`config.mk`:
```
export PLATFORM = asap7
export DESIGN_NAME = seg_scan_rx
export DESIGN_NICKNAME = d
export VERILOG_FILES = /design/src/rtl/seg_pkg.sv /design/src/rtl/seg_hex_decode.sv /design/src/rtl/seg_scan_rx.sv
export SDC_FILE = /design/constraint.sdc
export NUM_CORES = 1
export LEC_CHECK = 0
export BUFFER_PORTS_ARGS = -buffer_cell BUFx2_ASAP7_75t_R
export CAP_MARGIN = 20
export CORE_ASPECT_RATIO = 1.2
export CORE_UTILIZATION = 45
export CORNER = BC
export CTS_CLUSTER_DIAMETER = 40
export DETAILED_ROUTE_END_ITERATION = 7
export PLACE_DENSITY = 0.67
export SKIP_LAST_GASP = 1
export SLEW_MARGIN = 20
export SYNTH_ARGS = -nofsm -noshare
export SYNTH_HDL_FRONTEND = slang
export SYNTH_HIERARCHICAL = 1
export SYNTH_MINIMUM_KEEP_SIZE = 0
export SYNTH_SLANG_ARGS = --single-unit
export TNS_END_PERCENT = 10
```
`constraint.sdc`:
```
# times in ps, capacitances in fF
create_clock -name clk -period 280 [get_ports clk]
set_input_delay 56 -clock clk [delete_from_list [all_inputs] [get_ports clk]]
set_output_delay 56 -clock clk [all_outputs]
set_load 5 [all_outputs]
```
`src/rtl/seg_pkg.sv`:
```
// seg_pkg: seven-segment encoding shared by the display driver and the scan receiver.
// Patterns are {g,f,e,d,c,b,a}, active-high.
package seg_pkg;

    localparam int DIGITS = 8;

    localparam logic [6:0] SEG_0 = 7'h3F;
    localparam logic [6:0] SEG_1 = 7'h06;
    localparam logic [6:0] SEG_2 = 7'h5B;
    localparam logic [6:0] SEG_3 = 7'h4F;
    localparam logic [6:0] SEG_4 = 7'h66;
    localparam logic [6:0] SEG_5 = 7'h6D;
    localparam logic [6:0] SEG_6 = 7'h7D;
    localparam logic [6:0] SEG_7 = 7'h07;
    localparam logic [6:0] SEG_8 = 7'h7F;
    localparam logic [6:0] SEG_9 = 7'h6F;
    localparam logic [6:0] SEG_A = 7'h77;
    localparam logic [6:0] SEG_B = 7'h7C;
    localparam logic [6:0] SEG_C = 7'h39;
    localparam logic [6:0] SEG_D = 7'h5E;
    localparam logic [6:0] SEG_E = 7'h79;
    localparam logic [6:0] SEG_F = 7'h71;

    typedef enum logic {SYNC, COLLECT} state_t;

endpackage

```
`src/rtl/seg_hex_decode.sv`:
```
// seg_hex_decode: maps an active-high {g..a} pattern back to its hex nibble.
// o_valid is low for any pattern outside the sixteen hex glyphs.
module seg_hex_decode
    import seg_pkg::*;
(
    input  logic [6:0] i_seg,
    output logic [3:0] o_nib,
    output logic       o_valid
);

    // Pattern lookup; unknown glyphs flag invalid and decode as 0.
    always_comb begin
        o_nib   = 4'h0;
        o_valid = 1'b1;
        case (i_seg)
            SEG_0:   o_nib = 4'h0;
            SEG_1:   o_nib = 4'h1;
            SEG_2:   o_nib = 4'h2;
            SEG_3:   o_nib = 4'h3;
            SEG_4:   o_nib = 4'h4;
            SEG_5:   o_nib = 4'h5;
            SEG_6:   o_nib = 4'h6;
            SEG_7:   o_nib = 4'h7;
            SEG_8:   o_nib = 4'h8;
            SEG_9:   o_nib = 4'h9;
            SEG_A:   o_nib = 4'hA;
            SEG_B:   o_nib = 4'hB;
            SEG_C:   o_nib = 4'hC;
            SEG_D:   o_nib = 4'hD;
            SEG_E:   o_nib = 4'hE;
            SEG_F:   o_nib = 4'hF;
            default: o_valid = 1'b0;
        endcase
    end

endmodule

```
`src/rtl/seg_scan_rx.sv`:
```
// seg_scan_rx: loopback monitor for the 8-digit multiplexed seven-segment scan.
// Reconstructs the displayed 32-bit word and pulses data_valid once per clean,
// in-order frame (digits 0..7); frame_err pulses when a frame is discarded.
// Optional macro SEG_DP_CAPTURE_EN adds capture of the decimal points on dp_out.
module seg_scan_rx
    import seg_pkg::*;
#(
    parameter int STABLE_CYCLES  = 4,
    parameter bit SEG_ACTIVE_LOW = 1'b1
)
(
    input  logic        clk,
    input  logic        rst,
    input  logic [2:0]  which,
    input  logic [7:0]  seg,
    output logic [31:0] data_out,
    output logic        data_valid,
    output logic        frame_err,
    output logic        changed
`ifdef SEG_DP_CAPTURE_EN
    ,
    output logic [7:0]  dp_out
`endif
);

    localparam logic [7:0] STAB_TARGET = 8'(STABLE_CYCLES);

    logic [2:0]  r_which_q;
    logic [7:0]  r_seg_q;
    logic [7:0]  r_stab;
    state_t      r_state;
    logic [2:0]  r_expect;
    logic [31:0] r_shadow;
    logic        r_bad;
    logic [31:0] r_data_out;
    logic        r_valid;
    logic        r_ferr;
    logic        r_changed;

    logic        w_accept;
    logic [6:0]  w_seg7;
    logic [3:0]  w_nib;
    logic        w_dec_valid;
    logic        w_in_order;
    state_t      w_state_nxt;
    logic [2:0]  w_expect_nxt;
    logic [31:0] w_shadow_nxt;
    logic        w_bad_nxt;
    logic [31:0] w_word_nxt;
    logic        w_valid_nxt;
    logic        w_ferr_nxt;
    logic        w_changed_nxt;

`ifdef SEG_DP_CAPTURE_EN
    logic [7:0]  r_dp_sh;
    logic [7:0]  r_dp_out;
    logic [7:0]  w_dp_sh_nxt;
    logic [7:0]  w_dp_out_nxt;
    logic        w_dp_n;

    assign w_dp_n = r_seg_q[7] ^ SEG_ACTIVE_LOW;
    assign dp_out = r_dp_out;
`endif

    // Sample the scan once and count how long the current sample has held.
    // The count tracks the age of which_q/seg_q so an accept lands exactly
    // STABLE_CYCLES cycles after the inputs settle.
    always_ff @(posedge clk or negedge rst) begin
        if (!rst) begin
            r_which_q <= 3'd0;
            r_seg_q   <= 8'd0;
            r_stab    <= 8'd0;
        end else begin
            r_which_q <= which;
            r_seg_q   <= seg;
            if ({which, seg} != {r_which_q, r_seg_q})
                r_stab <= 8'd1;
            else if (r_stab != 8'hFF)
                r_stab <= r_stab + 8'd1;
        end
    end

    assign w_accept = (r_stab == STAB_TARGET);
    assign w_seg7   = SEG_ACTIVE_LOW ? ~r_seg_q[6:0] : r_seg_q[6:0];

    seg_hex_decode u_dec (
        .i_seg   (w_seg7),
        .o_nib   (w_nib),
        .o_valid (w_dec_valid)
    );

    // Frame FSM: next state, shadow word assembly and frame-end outputs.
    always_comb begin
        w_state_nxt   = r_state;
        w_expect_nxt  = r_expect;
        w_shadow_nxt  = r_shadow;
        w_bad_nxt     = r_bad;
        w_word_nxt    = r_data_out;
        w_valid_nxt   = 1'b0;
        w_ferr_nxt    = 1'b0;
        w_changed_nxt = r_changed;
        w_in_order    = (r_state == COLLECT) && (r_which_q == r_expect);
`ifdef SEG_DP_CAPTURE_EN
        w_dp_sh_nxt   = r_dp_sh;
        w_dp_out_nxt  = r_dp_out;
`endif
        if (w_accept) begin
            // Out-of-order digit while collecting: drop the partial frame.
            if ((r_state == COLLECT) && !w_in_order) begin
                w_ferr_nxt   = 1'b1;
                w_shadow_nxt = 32'd0;
                w_state_nxt  = SYNC;
`ifdef SEG_DP_CAPTURE_EN
                w_dp_sh_nxt  = 8'd0;
`endif
            end
            // Digit 0 always (re)starts a frame; otherwise only in-order digits store.
            if (w_in_order || (r_which_q == 3'd0)) begin
                for (int i = 0; i < DIGITS; i++) begin
                    if (r_which_q == 3'(i)) begin
                        w_shadow_nxt[4*i +: 4] = w_nib;
`ifdef SEG_DP_CAPTURE_EN
                        w_dp_sh_nxt[i] = w_dp_n;
`endif
                    end
                end
                w_bad_nxt    = ((r_which_q == 3'd0) ? 1'b0 : r_bad) | ~w_dec_valid;
                w_expect_nxt = r_which_q + 3'd1;
                w_state_nxt  = COLLECT;
                if (r_which_q == 3'd7) begin
                    if (w_bad_nxt) begin
                        w_ferr_nxt = 1'b1;
                    end else begin
                        w_valid_nxt   = 1'b1;
                        w_word_nxt    = w_shadow_nxt;
                        w_changed_nxt = (w_shadow_nxt != r_data_out);
`ifdef SEG_DP_CAPTURE_EN
                        w_changed_nxt = w_changed_nxt | (w_dp_sh_nxt != r_dp_out);
                        w_dp_out_nxt  = w_dp_sh_nxt;
`endif
                    end
                end
            end
        end
    end

    // Frame FSM and output registers.
    always_ff @(posedge clk or negedge rst) begin
        if (!rst) begin
            r_state    <= SYNC;
            r_expect   <= 3'd0;
            r_shadow   <= 32'd0;
            r_bad      <= 1'b0;
            r_data_out <= 32'd0;
            r_valid    <= 1'b0;
            r_ferr     <= 1'b0;
            r_changed  <= 1'b0;
`ifdef SEG_DP_CAPTURE_EN
            r_dp_sh    <= 8'd0;
            r_dp_out   <= 8'd0;
`endif
        end else begin
            r_state    <= w_state_nxt;
            r_expect   <= w_expect_nxt;
            r_shadow   <= w_shadow_nxt;
            r_bad      <= w_bad_nxt;
            r_data_out <= w_word_nxt;
            r_valid    <= w_valid_nxt;
            r_ferr     <= w_ferr_nxt;
            r_changed  <= w_changed_nxt;
`ifdef SEG_DP_CAPTURE_EN
            r_dp_sh    <= w_dp_sh_nxt;
            r_dp_out   <= w_dp_out_nxt;
`endif
        end
    end

    assign data_out   = r_data_out;
    assign data_valid = r_valid;
    assign frame_err  = r_ferr;
    assign changed    = r_changed;

endmodule

```
# Yosys cells after proc, flatten, opt, wreduce, memory -nomap -nowiden
# Cells that the tools add are included.
[word_totals]
reg_bits = 91
out_inout_bits = 35
wordCells = 98
[classes]
add_sub_neg = 2
eq_ne = 28
mux = 42
bitwise_logic = 4
n_reduce_logical = 11
[ops]
columns = ["cell", "count"]
rows = [
  ["4-bit 2-to-1 mux", 24],
  ["7-bit == test (second input constant)", 12],
  ["32-bit 2-to-1 mux", 2],
  ["4-bit case mux with 15 select lines", 1],
  ["32-bit inequality test", 1],
  ["8-bit 2-to-1 mux", 2],
  ["16-bit OR reduction", 1],
  ["7-bit by 3-bit == test with 1-bit output (second input constant)", 2],
  ["7-bit by 6-bit == test with 1-bit output (second input constant)", 2],
  ["1-bit 2-to-1 mux", 13],
  ["3-bit == test (second input constant)", 4],
  ["11-bit inequality test", 1],
  ["8-bit by 1-bit adder with 8-bit output (second input constant)", 1],
  ["8-bit by 3-bit == test with 1-bit output (second input constant)", 1],
  ["8-bit inequality test (second input constant)", 1],
  ["7-bit inverter", 1],
  ["3-bit by 2-bit == test with 1-bit output (second input constant)", 2],
  ["2-bit AND reduction", 2],
  ["4-bit AND reduction", 1],
  ["2-bit nonzero test", 2],
  ["3-bit by 1-bit adder with 3-bit output (second input constant)", 1],
  ["3-bit by 1-bit == test with 1-bit output (second input constant)", 1],
  ["3-bit == test", 1],
  ["3-bit logical NOT", 1],
  ["other kinds (5)", 7],
]

# Longest topological paths before layout
# Gate-level depths: netlist (run 1).
[depth]
word_depth = 10
depth_mapped = 13

# By module
# Netlist (run 1), hierarchy kept.
[modules_own_cells]
columns = ["module", "n_inst", "cells_per_inst", "area_per_inst_um2"]
rows = [
  ["seg_scan_rx", 1, 558, 79.111],
  ["seg_hex_decode", 1, 45, 4.359],
]

# Worst setup path after synthesis (run 1)
# Ideal clock, no wire load.
[synth_timing]
path_kind = "register to register"
startpoint = "reg r_seg_q[3]"
endpoint = "reg r_changed (netlist: changed)"
arrival_ps = 311.6
t_required_ps = 273.1
slack_ps = -38.5
stages_incl_launch_ff = 13
n_path_buf = 1
cell_sequence = "DFFASRHQNx1 INVx1 AND5x1 AO32x1 AO21x1 AO21x1 BUFx2 AO22x1 XNOR2x2 AND4x1 AND5x1 AND5x1 AOI22x1"
[synth_lines]
columns = ["item", "line", "rtl"]
rows = [
  ["start, declared", "seg_scan_rx.sv:29", "logic [7:0] r_seg_q;"],
  ["start signal, assigned", "seg_scan_rx.sv:75", "r_seg_q <= seg;"],
  ["7-bit inverter *", "seg_scan_rx.sv:84", "assign w_seg7 = SEG_ACTIVE_LOW ? ~r_seg_q[6:0] : r_seg_q[6:0];"],
  ["7-bit == test, or another cell as far along", "seg_hex_decode.sv:15", "case (i_seg)"],
  ["4-bit case mux with 15 select lines *", "seg_hex_decode.sv:15", ""],
  ["via w_nib[1]", "seg_scan_rx.sv:42", "logic [3:0] w_nib;"],
  ["4-bit 2-to-1 mux", "seg_scan_rx.sv:120", "if (r_which_q == 3'(i)) begin"],
  ["4-bit 2-to-1 mux", "seg_scan_rx.sv:118", "if (w_in_order || (r_which_q == 3'd0)) begin"],
  ["4-bit 2-to-1 mux", "seg_scan_rx.sv:107", "if (w_accept) begin"],
  ["32-bit inequality test *", "seg_scan_rx.sv:136", "w_changed_nxt = (w_shadow_nxt != r_data_out);"],
  ["end signal, assigned", "seg_scan_rx.sv:170", "r_changed <= w_changed_nxt;"],
  ["end, declared", "seg_scan_rx.sv:38", "logic r_changed;"],
]
# Mark *: on every way through the listed nets, which the timed path passes. The rest lies on a longest branch. The select of a mux whose other input is x is not followed.
# A chain may end at the register's enable or synchronous reset.

# Final worst setup path (run 1)
# Same ends and word-level chain as after synthesis.

==> results.toml, run 1 <==
[cts]
cts_inserted_buffers = 9
cts_tree = "done"
path_clk_slew_ps = 21
hold_buffers = 0
clockBufferDepth = 2
clk_latency_ps = 50
htree_levels = 3
clkSinkCount = 91
root_buffer = "BUFx4"

[critical_path]
cp-end-kind = "flop"
critPathArrivalTime_ps = 333
r2r-end = "changed$_DFFE_PN0P_"
reg2reg_from = "r_seg_q[3]$_DFF_PN0_"
r2r_cells = 12
critPathRequiredTime_ps = 316
cp-start-kind = "flop"
crit_path_start = "r_seg_q[3]$_DFF_PN0_"
ff2ff_setup_slack_ps = -17
crit_end = "changed$_DFFE_PN0P_"
crit_type = "reg -> reg"
cp_max_fo = 6

[timing]
finalMaxSlewViolations = 0
fin_crit_sh_pct = 106
finalSetupViolCount = 19
finalClockSkew_ps = 3.73
finalSetupTns_ps = -131
slew_headroom_pct = 69.4
fmax_mhz = 3360
period_needed_ps = 297
fin_hold_ws_ps = 4.02
tightestPinTransition_ps = 98.1
hold_viol_final = 0
rsz0062_at_grt = "true"
setup_ws_ps = -17.5

[logic_synthesis]
synth_area_leaders = "DFFASRHQNx1, OA21x2, AO32x1"
synthMostInstantiatedCell = "DFFASRHQNx1"
ys_warn_count = 33
yosys.area.top_type = "DFFASRHQNx1"
synth_top_area_share_pct = 41.3
yosys.cell_types.count = 44
syn_avg_cell_area_sq_um = 0.138
syn_area_sq_um = 83.5
seq_area_frac_synth_pct = 41.3
synth_top_flop_cell = "DFFASRHQNx1"
syn_inst = 603
synthTopCellsByCount = "DFFASRHQNx1, INVx1, OA21x2"
async_flop_share_pct = 100
ys_ff_latch = 91

[floorplan]
core-area_sq_um = 180
io_pins = 48
die_area_sq_um = 244
start_util_pct = 46.3
fp-row-count = 54
dieHeight_um = 16.9
die_x_um = 14.4

[detailed_routing]
routed-via-count = 6687
viasPerCell = 7.39
wl_m2_um = 705
route.m4.wl_um = 188
initialDrtViolationCount = 225
ant_nets = 0
m3RoutedLength_mm = 1.09
post_drt_wl_per_cell_um = 2.27
route.detailed.drc = 0
dr.pass1.iters = 4
top_layer = "M7"
drt-total-wl_mm = 2.05

[finish]
fin_cells = 905
area_growth_pct = 21.3
design_area_sq_um = 101
layout-drive-gt1-share_pct = 37.4
finalNetCount = 805
utilization_pct = 56.1
n_antenna_cell = 0

[power_and_ir_drop]
ir_worst_vdd_v = 0.00260
power.total_uw = 733
p_leak_nw = 62.6
power-per-cell-area_mw_per_mm2 = 7240

[placed_design]
dpl.hpwl_mm = 1.53
placed_area_sq_um = 97.6
gp_congestion = 0.595
dp_cells = 879
portBuffers = 47
pre_cts_ws_ps = -19.1

[run]
cap_viol_max_count = 0

[global_route]
grt_max_degree = 36
grt.total_usage_pct = 10.2
grt_overflow = 0
grt_pass1_wl_mm = 3.16
grt_pass1_vias = 6087

[hold_path]
hold_class = "in -> reg"

[run_status]
status = "complete, but fails checks"
violations = "negative setup slack"
-- critical path, cell delays in order, from the launching register on --
cell and delay (ps):
DFFASRHQNx1 56, BUFx3 21, AND3x1 13, AO32x1 24, AO21x1 19, AO21x2 24
BUFx3 19, AND2x2 18, OR3x1 20, OA211x2 25, AND5x1 16, AND4x1 15
AOI22x1 10
-- per-layer routing --
layer  track usage [%]  vias to the layer above
M7               0.397                        -
M6               0.181                        4
M5                2.29                        6
M4                2.34                       64
M3                22.6                      473
M2                21.8                     3723
M1                   -                     2417
-- state kept, by name, indices dropped and copies added, names as in the netlist --
register	count
changed	1
r_state	1
r_expect	3
r_bad	1
r_shadow	32
r_seg_q	8
frame_err	1
data_valid	1
data_out	32
r_stab	8
r_which_q	3
-- power breakdown --
group | total, mW | switching [mW] | internal (mW)
clock | 0.336 | 0.170 | 0.166
combinational | 0.113 | 0.0661 | 0.0466
sequential | 0.284 | 0.00407 | 0.280
-- final cells by class --
cell class / count / area [sq um]
Clock buffer: 14 / 1.81
Clock inverter: 2 / 0.175
Fill cell: 964 / 79.1
Inverter: 85 / 3.78
Multi-Input combinational cell: 388 / 42.3
Sequential cell: 91 / 34.5
Tap cell: 108 / 3.15
Tie cell: 91 / 3.98
Timing Repair Buffer: 126 / 11.6
-- how the worst min path moves through the flow --
stage	cells past startpoint	from	end	slack (ps)
global route	1	seg[3]	r_seg_q[3]$_DFF_PN0_	1
detailed placement	1	r_shadow[20]$_DFFE_PN0P_	r_shadow[20]$_DFFE_PN0P_	38
finish	1	seg[6]	r_seg_q[6]$_DFF_PN0_	4
global placement	1	r_shadow[20]$_DFFE_PN0P_	r_shadow[20]$_DFFE_PN0P_	38
floorplan	1	r_shadow[20]$_DFFE_PN0P_	r_shadow[20]$_DFFE_PN0P_	37
CTS	1	seg[6]	r_seg_q[6]$_DFF_PN0_	3
-- kinds of logic after synthesis --
| logic type | share of synthesized area (%) |
|---|---|
| compound gates | 24.7 |
| simple gates | 18.7 |
| buf+inv | 8.23 |
| flops | 41.3 |
| xor+xnor | 6.97 |
| other cells | 0.0524 |
-- cells in the final DEF (no fill, tap or decap), types with 6 or more instances in the layout --
| cell | instances |
|---|---|
| AND5x1 | 7 |
| AND4x1 | 13 |
| AO221x1 | 8 |
| BUFx4 | 10 |
| AO21x1 | 42 |
| AND2x2 | 22 |
| TIEHIx1 | 91 |
| BUFx3 | 59 |
| XOR2x2 | 17 |
| INVx1 | 83 |
| AOI22x1 | 6 |
| NAND2x1 | 15 |
| OA21x2 | 45 |
| OA211x2 | 12 |
| OR4x1 | 9 |
| OR3x1 | 27 |
| BUFx6f | 15 |
| OAI21x1 | 8 |
| OR2x2 | 22 |
| NOR2x1 | 15 |
| XNOR2x2 | 16 |
| AND3x1 | 30 |
| AO32x1 | 36 |
| BUFx2 | 49 |
| DFFASRHQNx1 | 91 |
| AOI21x1 | 7 |
-- timing repair --
item / in CTS / in global routing
setup buffers: 4 / 3
setup endpoints to repair: 31 / 32
pin swaps: 1 / 4
cloned: 1 / 2
resized for setup: 7 / 8
Note: power is estimated with default switching activity, not from simulation.
==> run 2: changes to the inputs <==
CAP_MARGIN = not set   (was 20)
clock period = 250 ps   (was 280 ps; I/O delays follow)
==> results.toml, run 2 (synthesized netlist as in run 1, its figures left out) <==
[finish]
design_area_sq_um = 106
mostFrequentLayoutCells = "BUFx3, DFFASRHQNx1, TIEHIx1, INVx1, BUFx2"
fin_cells = 960
layout-drive-gt1-share_pct = 41.8
n_antenna_cell = 0
area_growth_pct = 27.0
finalNetCount = 860
layout_commonest_cell = "BUFx3"
fillers = 933

[global_route]
grt_pass1_wl_mm = 3.28
grt.total_usage_pct = 10.6
grt_pass1_vias = 6258
grt_max_degree = 30
grt_overflow = 0

[cts]
clkSinkCount = 91
htree_levels = 3
root_buffer = "BUFx4"
path_clk_slew_ps = 22
cts_tree = "done"
clk_latency_ps = 50
cts_inserted_buffers = 9
clockBufferDepth = 2

[power_and_ir_drop]
ir_worst_vdd_v = 0.00359
p_leak_nw = 67.8
power.total_uw = 828
power-per-cell-area_mw_per_mm2 = 7810

[detailed_routing]
ant_nets = 0
routed-via-count = 6917
viasPerCell = 7.21
drt-total-wl_mm = 2.14
dr.pass1.iters = 4
initialDrtViolationCount = 260
post_drt_wl_per_cell_um = 2.23
route.detailed.drc = 0

[floorplan]
core-area_sq_um = 180
die_area_sq_um = 244
io_pins = 48
dieHeight_um = 16.9
start_util_pct = 46.3
fp-row-count = 54
die_x_um = 14.4

[hold_path]
hold_class = "in -> async"

[critical_path]
crit_type = "reg -> reg"
cp-end-kind = "flop"
critPathRequiredTime_ps = 295
cp_max_fo = 5
cp-start-kind = "flop"
critPathArrivalTime_ps = 343

[timing]
finalSetupTns_ps = -1018
period_needed_ps = 298
tightestPinTransition_ps = 100
setup_ws_ps = -48.2
finalMaxSlewViolations = 0
hold_viol_final = 0
finalClockSkew_ps = 3.58
rsz0062_at_grt = "true"
fin_hold_ws_ps = 9.35
fmax_mhz = 3350
slew_headroom_pct = 68.7
fin_crit_sh_pct = 119
finalSetupViolCount = 38

[placed_design]
dpl.hpwl_mm = 1.62
gp_congestion = 0.618
portBuffers = 47
placed_area_sq_um = 101
dp_cells = 916

[run_status]
violations = "negative setup slack"
status = "complete, but fails checks"

[run]
cap_viol_max_count = 0
[run 2: power by group]
part	switching, mW	total, mW	internal [mW]
clock	0.193	0.366	0.174
sequential	0.00434	0.318	0.314
combinational	0.0784	0.143	0.0649
[run 2: layer usage]
metal	up-vias	global-route usage [%]	part of all wire [%]	wire, um
M4	65	2.28	11	225
M1	2529	-	-	-
M6	0	0	0	0
M3	571	24.5	55	1180
M7	-	0	0	0
M2	3752	22.2	32	682
M5	0	2.21	2.5	54
[run 2: final cells by class]
cell class	count	area, sq um	share of cell area [%]
clock inverters	2	0.190	0.179
tie cells	91	3.98	3.75
clock buffers	14	1.71	1.61
well taps	108	3.15	2.97
repair buffers	181	16.3	15.3
inverters	85	3.81	3.59
multi-input cells	388	42.4	40.0
flip-flops and latches	91	34.5	32.5
[run 2: worst paths after layout]
check,startpoint,to,slack [ps],cells past startpoint
setup / recovery,r_seg_q[2]$_DFF_PN0_,changed$_DFFE_PN0P_,-48,11
hold / removal,rst,data_out[20]$_DFFE_PN0P_,9,1
setup reg to reg,r_seg_q[2]$_DFF_PN0_,changed$_DFFE_PN0P_,-48,11
hold reg to reg,r_shadow[20]$_DFFE_PN0P_,r_shadow[20]$_DFFE_PN0P_,39,1
max in group asynchronous,rst,data_out[9]$_DFFE_PN0P_,169,2
min in group clk,seg[7],r_seg_q[7]$_DFF_PN0_,10,2
[run 2: critical path, cell delays in order, from the launching register on]
cell and delay [ps]:
DFFASRHQNx1 57, BUFx3 23, AND3x1 12, AO32x1 24, AO21x1 19, AO21x2 25
AO22x2 24, XNOR2x2 21, AND4x1 20, AND5x1 26, AND5x1 29, AOI22x1 9
[run 2: timing repair]
action | in CTS | in global routing
setup buffers | 7 | 9
endpoints found under the hold margin | 11 | 0
gates resized for setup | 9 | 5
pin swaps | 8 | 7
endpoints found under the setup margin | 40 | 42
gates cloned | 1 | 0
hold buffers | 11 | 0
[run 2: through the flow]
stage / worst slack, ps / util [%]
after detailed placement: -52.4 / 56.2
final: -48.2 / 58.8
after CTS: -47.0 / 58.3
after global placement: -47.3 / 56.2
after global routing: -52.6 / 58.8
after floorplan: -56.2 / -
==> run 3: changes to the inputs <==
RECOVER_POWER = 25   (was not set)
==> results.toml, run 3 (synthesized netlist as in run 1, its figures left out) <==
[critical_path]
cp-end-kind = "flop"
crit_type = "reg -> reg"
critPathArrivalTime_ps = 343
critPathRequiredTime_ps = 295
cp_max_fo = 4
ff2ff_setup_slack_ps = -48
cp-start-kind = "flop"

[global_route]
grt_overflow = 0
grt.total_usage_pct = 10.6
grt_max_degree = 30
grt_pass1_wl_mm = 3.28
grt_pass1_vias = 6258

[timing]
finalSetupViolCount = 37
fin_crit_sh_pct = 119
hold_viol_final = 0
rsz0062_at_grt = "true"
finalClockSkew_ps = 3.58
slew_headroom_pct = 68.9
finalMaxSlewViolations = 0
period_needed_ps = 298
setup_ws_ps = -48.1
finalSetupTns_ps = -1013
fmax_mhz = 3350
tightestPinTransition_ps = 99.6

[power_and_ir_drop]
ir_worst_vdd_v = 0.00359
power-per-cell-area_mw_per_mm2 = 7810
p_leak_nw = 67.8

[run_status]
status = "complete, but fails checks"
violations = "negative setup slack"

[detailed_routing]
routed-via-count = 6922
drt-total-wl_mm = 2.15
viasPerCell = 7.21
dr.pass1.iters = 4
route.detailed.drc = 0
ant_nets = 0
post_drt_wl_per_cell_um = 2.23
initialDrtViolationCount = 260

[floorplan]
die_area_sq_um = 244
dieHeight_um = 16.9
start_util_pct = 46.3
die_x_um = 14.4
core-area_sq_um = 180
io_pins = 48
fp-row-count = 54

[cts]
clockBufferDepth = 2
htree_levels = 3
root_buffer = "BUFx4"
clkSinkCount = 91
path_clk_slew_ps = 22
cts_tree = "done"
clk_latency_ps = 50
cts_inserted_buffers = 9

[finish]
layout_commonest_cell = "BUFx3"
layout-drive-gt1-share_pct = 41.8
fin_cells = 960
multiInputGateArea_sq_um = 42.4
area_growth_pct = 27.0
fillers = 934
utilization_pct = 58.8
n_antenna_cell = 0
design_area_sq_um = 106
mostFrequentLayoutCells = "BUFx3, DFFASRHQNx1, TIEHIx1, INVx1, BUFx2"
seq_area_sq_um = 34.5
finalNetCount = 860

[placed_design]
dp_cells = 916
placed_area_sq_um = 101
dpl.hpwl_mm = 1.62
portBuffers = 47
gp_congestion = 0.618

[hold_path]
hold_class = "in -> async"

[run]
cap_viol_max_count = 0
## run 3: cell types whose count changed in the layout (fill, tap and decap cells not counted)
cell and delta:
BUFx3 -1, BUFx2 +1
## run 3: area by class of cell
cell class,count,share of cell area (%)
multi-input combinational,388,40.0
sequential,91,32.5
timing repair buffer,181,15.3
tie,91,3.75
inverter,85,3.59
tap,108,2.97
clock buffer,14,1.61
clock inverter,2,0.179
## run 3: path summary, 6_finish.rpt
path                                           from                       end  cells past startpoint
max reg2reg                    r_seg_q[3]$_DFF_PN0_       changed$_DFFE_PN0P_                     12
min                                             rst  data_out[20]$_DFFE_PN0P_                      1
min reg2reg                r_shadow[20]$_DFFE_PN0P_  r_shadow[20]$_DFFE_PN0P_                      1
max in group asynchronous                       rst   data_out[9]$_DFFE_PN0P_                      2
min in group clk                             seg[7]      r_seg_q[7]$_DFF_PN0_                      2
max                            r_seg_q[3]$_DFF_PN0_       changed$_DFFE_PN0P_                     12
## run 3: per-layer routing
| metal | global-route usage [%] | vias to the layer above | wire, um |
|---|---|---|---|
| M1 | - | 2529 | - |
| M6 | 0 | 0 | 0 |
| M5 | 2.21 | 0 | 53 |
| M4 | 2.28 | 66 | 216 |
| M3 | 24.5 | 561 | 1180 |
| M7 | 0 | - | 0 |
| M2 | 22.2 | 3766 | 694 |
## run 3: metrics by stage
stage,power (mW),hold WS (ps),worst slack [ps]
after floorplan,0.410,33.1,-56.2
after global placement,0.458,38.6,-47.3
after detailed placement,0.459,38.6,-52.4
after CTS,0.827,8.72,-47.0
final,0.828,9.18,-48.1
after global routing,0.854,6.67,-52.6
## run 3: power breakdown
part	total, mW	leakage, nW	internal (mW)	switching, mW
Combinational	0.143	57.0	0.0648	0.0784
Sequential	0.318	9.27	0.314	0.00434
Clock	0.366	1.53	0.174	0.193
## run 3: what timing repair did
item / 4_1_cts / 5_1_grt
setup endpoints to repair: 40 / 42
pin swaps: 8 / 7
hold buffers: 11 / 0
gates resized for setup: 9 / 5
gates cloned: 1 / 0
setup buffers: 7 / 9
hold endpoints to repair: 11 / 0
## run 3: critical path, cell delays in order, from the launching register on
cell and delay, ps:
DFFASRHQNx1 55, BUFx3 21, AND3x1 22, AND4x1 23, AO21x1 12, AND2x2 14, OR4x2 13, OA21x2 18
AND4x2 29, OA211x2 22, AND5x1 29, AND4x1 25, AOI22x1 10
